### config.mk
export PLATFORM = ihp-sg13g2
export DESIGN_NAME = music_seq_memory
export DESIGN_NICKNAME = d
export VERILOG_FILES = /design/src/rtl/music_seq_memory.sv
export SDC_FILE = /design/constraint.sdc
export NUM_CORES = 2
export LEC_CHECK = 0
export BUFFER_PORTS_ARGS = -buffer_cell sg13g2_buf_2
export CORE_ASPECT_RATIO = 1.4
export CORE_MARGIN = 22
export CORE_UTILIZATION = 24
export CTS_CLUSTER_SIZE = 5
export DETAILED_ROUTE_END_ITERATION = 8
export RECOVER_POWER = 100
export REMOVE_ABC_BUFFERS = 1
export SLEW_MARGIN = 20
export SYNTH_ARGS = -nofsm -noshare
export SYNTH_HDL_FRONTEND = slang
export SYNTH_SLANG_ARGS = --single-unit
### constraint.sdc
create_clock -name clk -period 28 [get_ports clk]
set_clock_uncertainty 0.1 [all_clocks]
set_input_delay 8.4 -clock clk [delete_from_list [all_inputs] [get_ports clk]]
set_output_delay 8.4 -clock clk [all_outputs]
set_load 0.02 [all_outputs]
### src/rtl/music_seq_memory.sv
// Writable note-sequence memory with a tempo-divided playback engine.
// Notes are appended in IDLE; playback presents one registered note word per step.
module music_seq_memory #(
  parameter int DATA_WIDTH    = 10,
  parameter int DEPTH         = 256,
  parameter int ADDR_W        = 9,
  parameter int TICK_W        = 27,
  parameter int BASE_INTERVAL = 12500000,
  parameter int DUR_W         = 16
) (
  input  logic                  clk,
  input  logic                  rst_n,
  input  logic                  write_en,
  input  logic [DATA_WIDTH-1:0] data_in,
  input  logic                  clear,
  input  logic                  start,
  input  logic                  stop,
  input  logic                  pause,
  input  logic                  loop_en,
  input  logic [TICK_W-1:0]     tick_div,
  output logic [DATA_WIDTH-1:0] data_out,
  output logic                  output_ready,
  output logic [ADDR_W-1:0]     play_pos,
  output logic [ADDR_W-1:0]     count,
  output logic                  full,
  output logic                  done,
  output logic [DUR_W-1:0]      duration
);

  // state   | meaning
  // S_IDLE  | accepting writes/clears, waiting for start
  // S_PLAY  | stepping through stored notes
  // S_PAUSE | position and step counter frozen, outputs blanked
  // S_DONE  | single-cycle end-of-playback marker

  localparam int MEM_AW = (DEPTH > 1) ? $clog2(DEPTH) : 1;
  localparam int PW     = ADDR_W + TICK_W;

  typedef enum logic [1:0] {S_IDLE, S_PLAY, S_PAUSE, S_DONE} state_t;

  state_t                state_q, state_d;
  logic [ADDR_W-1:0]     count_q, count_d;
  logic [TICK_W-1:0]     div_q, div_d;
  logic [TICK_W-1:0]     step_q, step_d;
  logic [ADDR_W-1:0]     ptr_q, ptr_d;
  logic [DATA_WIDTH-1:0] data_out_q, data_out_d;
  logic                  ready_q, ready_d;
  logic [ADDR_W-1:0]     pos_q, pos_d;
  logic [DATA_WIDTH-1:0] mem_q [DEPTH];

  logic            mem_we;
  logic            full_w;
  logic            step_end;
  logic            last_step;
  logic            ending;
  logic [PW-1:0]   prod_w;
  logic [PW-1:0]   quot_w;

  assign full_w    = (count_q == ADDR_W'(DEPTH));
  assign step_end  = (step_q == div_q);
  assign last_step = (ptr_q == (count_q - ADDR_W'(1)));
  assign ending    = step_end && last_step && !loop_en;

  always_comb begin
    state_d = state_q;
    count_d = count_q;
    div_d   = div_q;
    step_d  = step_q;
    ptr_d   = ptr_q;
    mem_we  = 1'b0;
    case (state_q)
      S_IDLE: begin
        step_d = TICK_W'(1);
        ptr_d  = '0;
        if (clear) begin
          count_d = '0;
        end else if (write_en && !full_w) begin
          mem_we  = 1'b1;
          count_d = count_q + ADDR_W'(1);
        end
        if (!stop && start && (count_q != '0)) begin
          state_d = S_PLAY;
          div_d   = (tick_div == '0) ? TICK_W'(1) : tick_div;
        end
      end
      S_PLAY: begin
        if (stop) begin
          state_d = S_IDLE;
        end else begin
          // The cycle in which pause is sampled still counts toward the step.
          if (step_end) begin
            step_d = TICK_W'(1);
            ptr_d  = last_step ? '0 : (ptr_q + ADDR_W'(1));
          end else begin
            step_d = step_q + TICK_W'(1);
          end
          if (ending)     state_d = S_DONE;
          else if (pause) state_d = S_PAUSE;
        end
      end
      S_PAUSE: begin
        if (stop)        state_d = S_IDLE;
        else if (!pause) state_d = S_PLAY;
      end
      S_DONE: begin
        state_d = S_IDLE;
      end
      default: state_d = S_IDLE;
    endcase
  end

  always_comb begin
    data_out_d = '0;
    ready_d    = 1'b0;
    pos_d      = '0;
    if (state_q == S_PLAY) begin
      data_out_d = mem_q[ptr_q[MEM_AW-1:0]];
      ready_d    = 1'b1;
    end
    if ((state_q == S_PLAY) || (state_q == S_PAUSE)) pos_d = ptr_q;
  end

  always_ff @(posedge clk or negedge rst_n) begin
    if (!rst_n) begin
      state_q    <= S_IDLE;
      count_q    <= '0;
      div_q      <= TICK_W'(1);
      step_q     <= TICK_W'(1);
      ptr_q      <= '0;
      data_out_q <= '0;
      ready_q    <= 1'b0;
      pos_q      <= '0;
    end else begin
      state_q    <= state_d;
      count_q    <= count_d;
      div_q      <= div_d;
      step_q     <= step_d;
      ptr_q      <= ptr_d;
      data_out_q <= data_out_d;
      ready_q    <= ready_d;
      pos_q      <= pos_d;
    end
  end

  // Note storage has no reset; only slots below count are ever read.
  always_ff @(posedge clk) begin
    if (mem_we) mem_q[count_q[MEM_AW-1:0]] <= data_in;
  end

  assign prod_w = PW'(count_q) * PW'(div_q);
  assign quot_w = prod_w / PW'(BASE_INTERVAL);

  assign duration     = ((quot_w >> DUR_W) != '0) ? '1 : DUR_W'(quot_w);
  assign data_out     = data_out_q;
  assign output_ready = ready_q;
  assign play_pos     = pos_q;
  assign count        = count_q;
  assign full         = full_w;
  assign done         = (state_q == S_DONE);

endmodule

; Yosys cells after proc, flatten, opt, wreduce, memory -nomap -nowiden
; Memory sizes are Yosys's and may differ from the RTL's.
; Cells that the tools add are included.
[totals]
reg_bits = 94
ramBits = 2560
in_bits = 45
out_inout_bits = 47
wordCells = 72
mem_count = 1
[classes]
n_addsub = 4
n_mul = 1
n_div = 1
eq_ne = 11
mux = 26
n_reduce_logical = 20
[memory_table]
columns = name, words, width, rd, rd_ports_with_merged_regs, wr, line_no
row1 = mem_q, 256, 10, 1, 0, 1, 49  ; logic [DATA_WIDTH-1:0] mem_q [DEPTH];
[ops]
columns = cell, count
row1 = $mux W27, 3
row2 = $mux W9, 6
row3 = $pmux W27 S2, 1
row4 = $div A36 B24 Y36 const B, 1
row5 = $mul A9 B27 Y36, 1
row6 = $reduce_bool A36 Y1, 1
row7 = $add A27 B1 Y27 const B, 1
row8 = $eq A27 B27 Y1, 1
row9 = $logic_not A27 Y1, 1
row10 = $add A9 B1 Y9 const B, 2
row11 = $pmux W9 S2, 1
row12 = $mux W16, 1
row13 = $mux W2, 6
row14 = $mux W10, 1
row15 = $eq A9 B9 Y1, 1
row16 = $eq A9 B9 Y1 const B, 1
row17 = $reduce_bool A9 Y1, 1
row18 = $sub A9 B1 Y9 const B, 1
row19 = $pmux W2 S4, 1
row20 = $mux W1, 6
row21 = $ne A2 B2 Y1 const B, 3
row22 = $reduce_and A2 Y1, 3
row23 = $reduce_and A3 Y1, 2
row24 = $logic_and A1 B1 Y1, 5
row25 = other kinds (8), 12

; Depth between registers and ports, before layout
[depth]
ltp_word = 8
ltp_mapped = 124
ltp_nobuf = 77

; Worst setup path after synthesis
; No wires, ideal clock.
[synth_path]
path_type = register -> output
start = register count_q[4] (netlist: count[4])
end = output port duration[0]
t_arrival_ns = 12.751
required_time_ns = 19.500
slack_ns = 6.749
path_stages_with_launch = 116
n_path_buf = 39
path_cell_list = dfrbpq_1 buf_8 buf_16 buf_8 nand2_1 xor2_1 xor2_1 buf_2 and2_1 a221oi_1 nand4_1 xor2_1 a221oi_1 buf_4 a221oi_1 nand2_2 a221oi_1 buf_4 [... 80 more ...] xnor2_1 o21ai_1 a21o_2 buf_8 a21o_1 a221oi_1 buf_4 a221oi_1 o21ai_1 a21oi_2 a21oi_2 o21ai_1 buf_4 mux2_1 a21o_1 nor4_2 o21ai_1 a21oi_2
[synth_via]
elab_chain_len = 4
[synth_rtl]
columns = element, line_no
row1 = from (decl), 42  ; logic [ADDR_W-1:0] count_q, count_d;
row2 = from (signal assigned), 135  ; count_q <= count_d;
row3 = $mul A9 B27 Y36 *, 150  ; assign prod_w = PW'(count_q) * PW'(div_q);
row4 = $div A36 B24 Y36 *, 151  ; assign quot_w = prod_w / PW'(BASE_INTERVAL);
row5 = $reduce_bool A36 Y1, 153  ; assign duration = ((quot_w >> DUR_W) != '0) ? '1 : DUR_W'(quot_w);
row6 = $mux W16 *, 153
row7 = to (decl), 27  ; output logic [DUR_W-1:0] duration
; Mark *: on every way between the ends. The rest lies on a longest branch, timed or not.

; Worst setup path after layout
[layout_path]
start = register count_q[2] (netlist: count[2])
end = output port duration[0]
; Same word-level chain as after synthesis.

==> summary.txt <==
Critical path
  • Critical path class: flop to output pin
  • Buffers plus inverters on the worst setup path: 16
  • Worst Path Required: roughly 20 ns
  • CP Data Arrival Time: between 15 and 20 ns
  • Slowest cell on the critical path: nand4_1
  • Worst flop-to-flop path startpoint: ptr_q[0]
  • Setup crit end kind: output pin
  • Critical path's largest stage delay: 0.33 ns
  • Crit path launch: count[2]
  • Most used cell, CP: buf_1
  • Delay-heaviest family, CP: compound AO/OA/AOI/OAI gates
  • CP max FO: 8
  • CP Launch Type: flop

CTS
  • Clock Tree Buf Depth: 4
  • Post-CTS sizing: 0
  • Post-CTS Setup Inserts: 0
  • CTS clock-pin slew for the worst setup and hold paths: 0.02 ns
  • CTS Hold Bufs: 0
  • CTS buffer count: 669
  • CTS Root Cell: buf_16
  • CTS tree: done
  • CTS H-tree depth: 7
  • Clock Latency Late Sink: roughly 0.53 ns
  • Clk sinks: 2654

STA
  • Unrepaired setup endpoints after global routing: false
  • Max-fanout violation count: 9
  • Setup TNS: 0 ns
  • Max Freq: a little under 40 MHz
  • Final Max Slew Viols: 0
  • Setup Viol. Count Final: 0
  • Min Tclk post-route: roughly 26 ns
  • Final critical-path share of the clock period: between 90% and 100%
  • Worst Tran Pin Value: between 1.5 and 2 ns
  • Slew HR: between 30% and 40%
  • Final Hold Viols: 0

Cells and area
  • Share of layout cells above drive strength 1: 6.36%
  • Area growth syn-to-layout: 18.7%
  • Multi-input logic area: approximately 120000 um2
  • Fill count: approximately 70000
  • Nets: approximately 15000
  • Final Util: about 29%
  • Sequential cell area: between 100000 and 150000 um2
  • Cell area after layout: about 310000 um2

Route
  • DRC viols: 0
  • Final ANT Viol Nets: 0
  • Vias: 95400
  • WL/cell: 38.1 um
  • Iteration-0 DRC Markers: 5726
  • DR vias/cell: approximately 6.5
  • 1st-pass router iterations: 8
  • Routed WL: 558000 um

Logic synthesis
  • Mapped Cells: 11500
  • Synthesized cell area: ~260000 um2
  • Post-synthesis register bit count: 2654
  • Top-area cell type share of the netlist area: around half
  • Post-synthesis cell type count: between 40 and 50
  • Synth area leader: dfrbpq_1
  • Avg Cell Area, Syn: 22.9 um2
  • Top_reg_cell synth: dfrbpq_1
  • Ranking of synthesized cells by area: dfrbpq_1 (50%), mux2_1 (18%), mux4_1 (12%), buf_1 (3.1%), xnor2_1 (2.3%)
  • Post-synthesis sequential area ratio: about half
  • Count leader, synth: dfrbpq_1
  • YS warnings: 1
  • Post-synth top cells: dfrbpq_1 (2654), mux2_1 (2648), buf_1 (1118)

Floorplanning
  • Die height: roughly 1300 um
  • Starting Density: approximately a quarter
  • Die ar.: 1190000 um2
  • Rows: 327
  • Tap cells: 0
  • DIE WIDTH: between 900 and 1000 um
  • I/O pins: 92
  • Core area: ~1100000 um2

GRT
  • Global-route wire length before repair: 809000 um
  • Vias in the first global route: 98600
  • Tot GR Track Use: just under 6%
  • Total grt overflow: 0
  • Antenna violations before repair: 19
  • Largest net degree at the start of global routing: 17

Power and ir drop
  • Power per cell area: around 38 nW/um2
  • Peak supply drop: roughly 2.7 mV
  • Leakage: a little over 50000 nW
  • Total power: 0.0119 W

Outcome
  • Failing checks: max-fanout violations
  • Outcome: complete, but fails checks

Placement
  • Placer Congestion: 0.468
  • IO Port Bufs: a little under 90
  • Post-DP HPWL: between 400000 and 500000 um
  • Placed cell areas: 277000 um2

Min path
  • Hold crit path type: flop to flop
  • Hold path start: mem_q[229][3]

Flow run
  • Max cap viols: 0
sequential cells by signal, indices dropped and copies added (netlist names):
register,count
data_out,10
count,9
mem_q,2560
div_q,27
state_q,2
step_q,27
ptr_q,9
output_ready,1
play_pos,9
metrics by stage:
| stage | worst slack, ns | cells | hold slack, ns |
|---|---|---|---|
| finish | 2.01 | 14600 | 0.212 |
| global route | 0.0400 | 14600 | 0.219 |
| CTS | 1.69 | 14600 | 0.216 |
| detailed placement | 2.52 | 13800 | 0.209 |
| global placement | 2.75 | 13800 | 0.208 |
| floorplan | 4.27 | 12500 | 0.186 |
kinds of logic (layout without fill, tap and decap cells):
kind of cell              after synthesis  count (layout)  share of synthesized area, %
and+or+nand+nor                      2123            2123                          7.10
xor gates and xnor gates              576             576                          3.18
muxes                                3495            3495                          30.6
AOI/OAI and AO/OA                     960             960                          3.83
other                                   2            2568                       0.00553
DFF                                  2654            2654                          49.5
buffers and inverters                1672            2256                          5.79
worst reg2reg max path: cells and delay by family, from the launching register on:
| family | cells | stage delay [ns] |
|---|---|---|
| AND/OR/NAND/NOR | 1 | 0.08 |
| flip-flops | 1 | 0.19 |
| multiplexers | 4 | 1.24 |
| buffers and inverters | 8 | 3.17 |
worst paths after layout:
check | endpoint | slack, ns | cells after the start
max in group asynchronous | step_q[0] | 18.78 | 4
hold / removal | mem_q[229][3] | 0.21 | 1
min in group asynchronous | step_q[18] | 8.20 | 1
hold reg to reg | mem_q[229][3] | 0.21 | 1
setup / recovery | duration[0] | 2.01 | 92
setup reg to reg | data_out[5] | 23.12 | 13
cell type report:
cell class | instances | share of cell area, %
sequential | 2654 | 41.7
multi-input combinational | 7154 | 37.6
clock buffer | 777 | 11.3
tie | 2563 | 5.97
timing repair buffer | 1332 | 3.13
inverter | 144 | 0.254
antenna | 5 | 0.00873
clock inverter | 3 | 0.00698
placed cells by master (no fill, tap or decap), drive strengths merged, types with 92 or more instances in the layout:
cell type and count:
dfrbpq 2654, nand2 798, mux4 846, inv 147, xor2 163, a21o 127, o21ai 358, a21oi 263
nor2 307, buf 2109, tiehi 2560, mux2 2649, and2 136, a22oi 120, xnor2 413, nand4 130
nand3 152, nor3 132, a221oi 92
report_power, final:
| group | internal [W] | switching (W) |
|---|---|---|
| sequential | 0.00521 | 0.0000438 |
| clock | 0.00401 | 0.00154 |
| combinational | 0.000533 | 0.000559 |
| total | 0.00976 | 0.00214 |
metal layers:
metal | track usage, % | routed length [um] | up-vias
Metal2 | 15.4 | 320000 | 45400
Metal5 | 0 | 95 | -
Metal4 | 0.200 | 18900 | 35
Metal1 | - | - | 47900
Metal3 | 8.23 | 219000 | 2099
No activity file was read; power rests on OpenSTA's default activity.
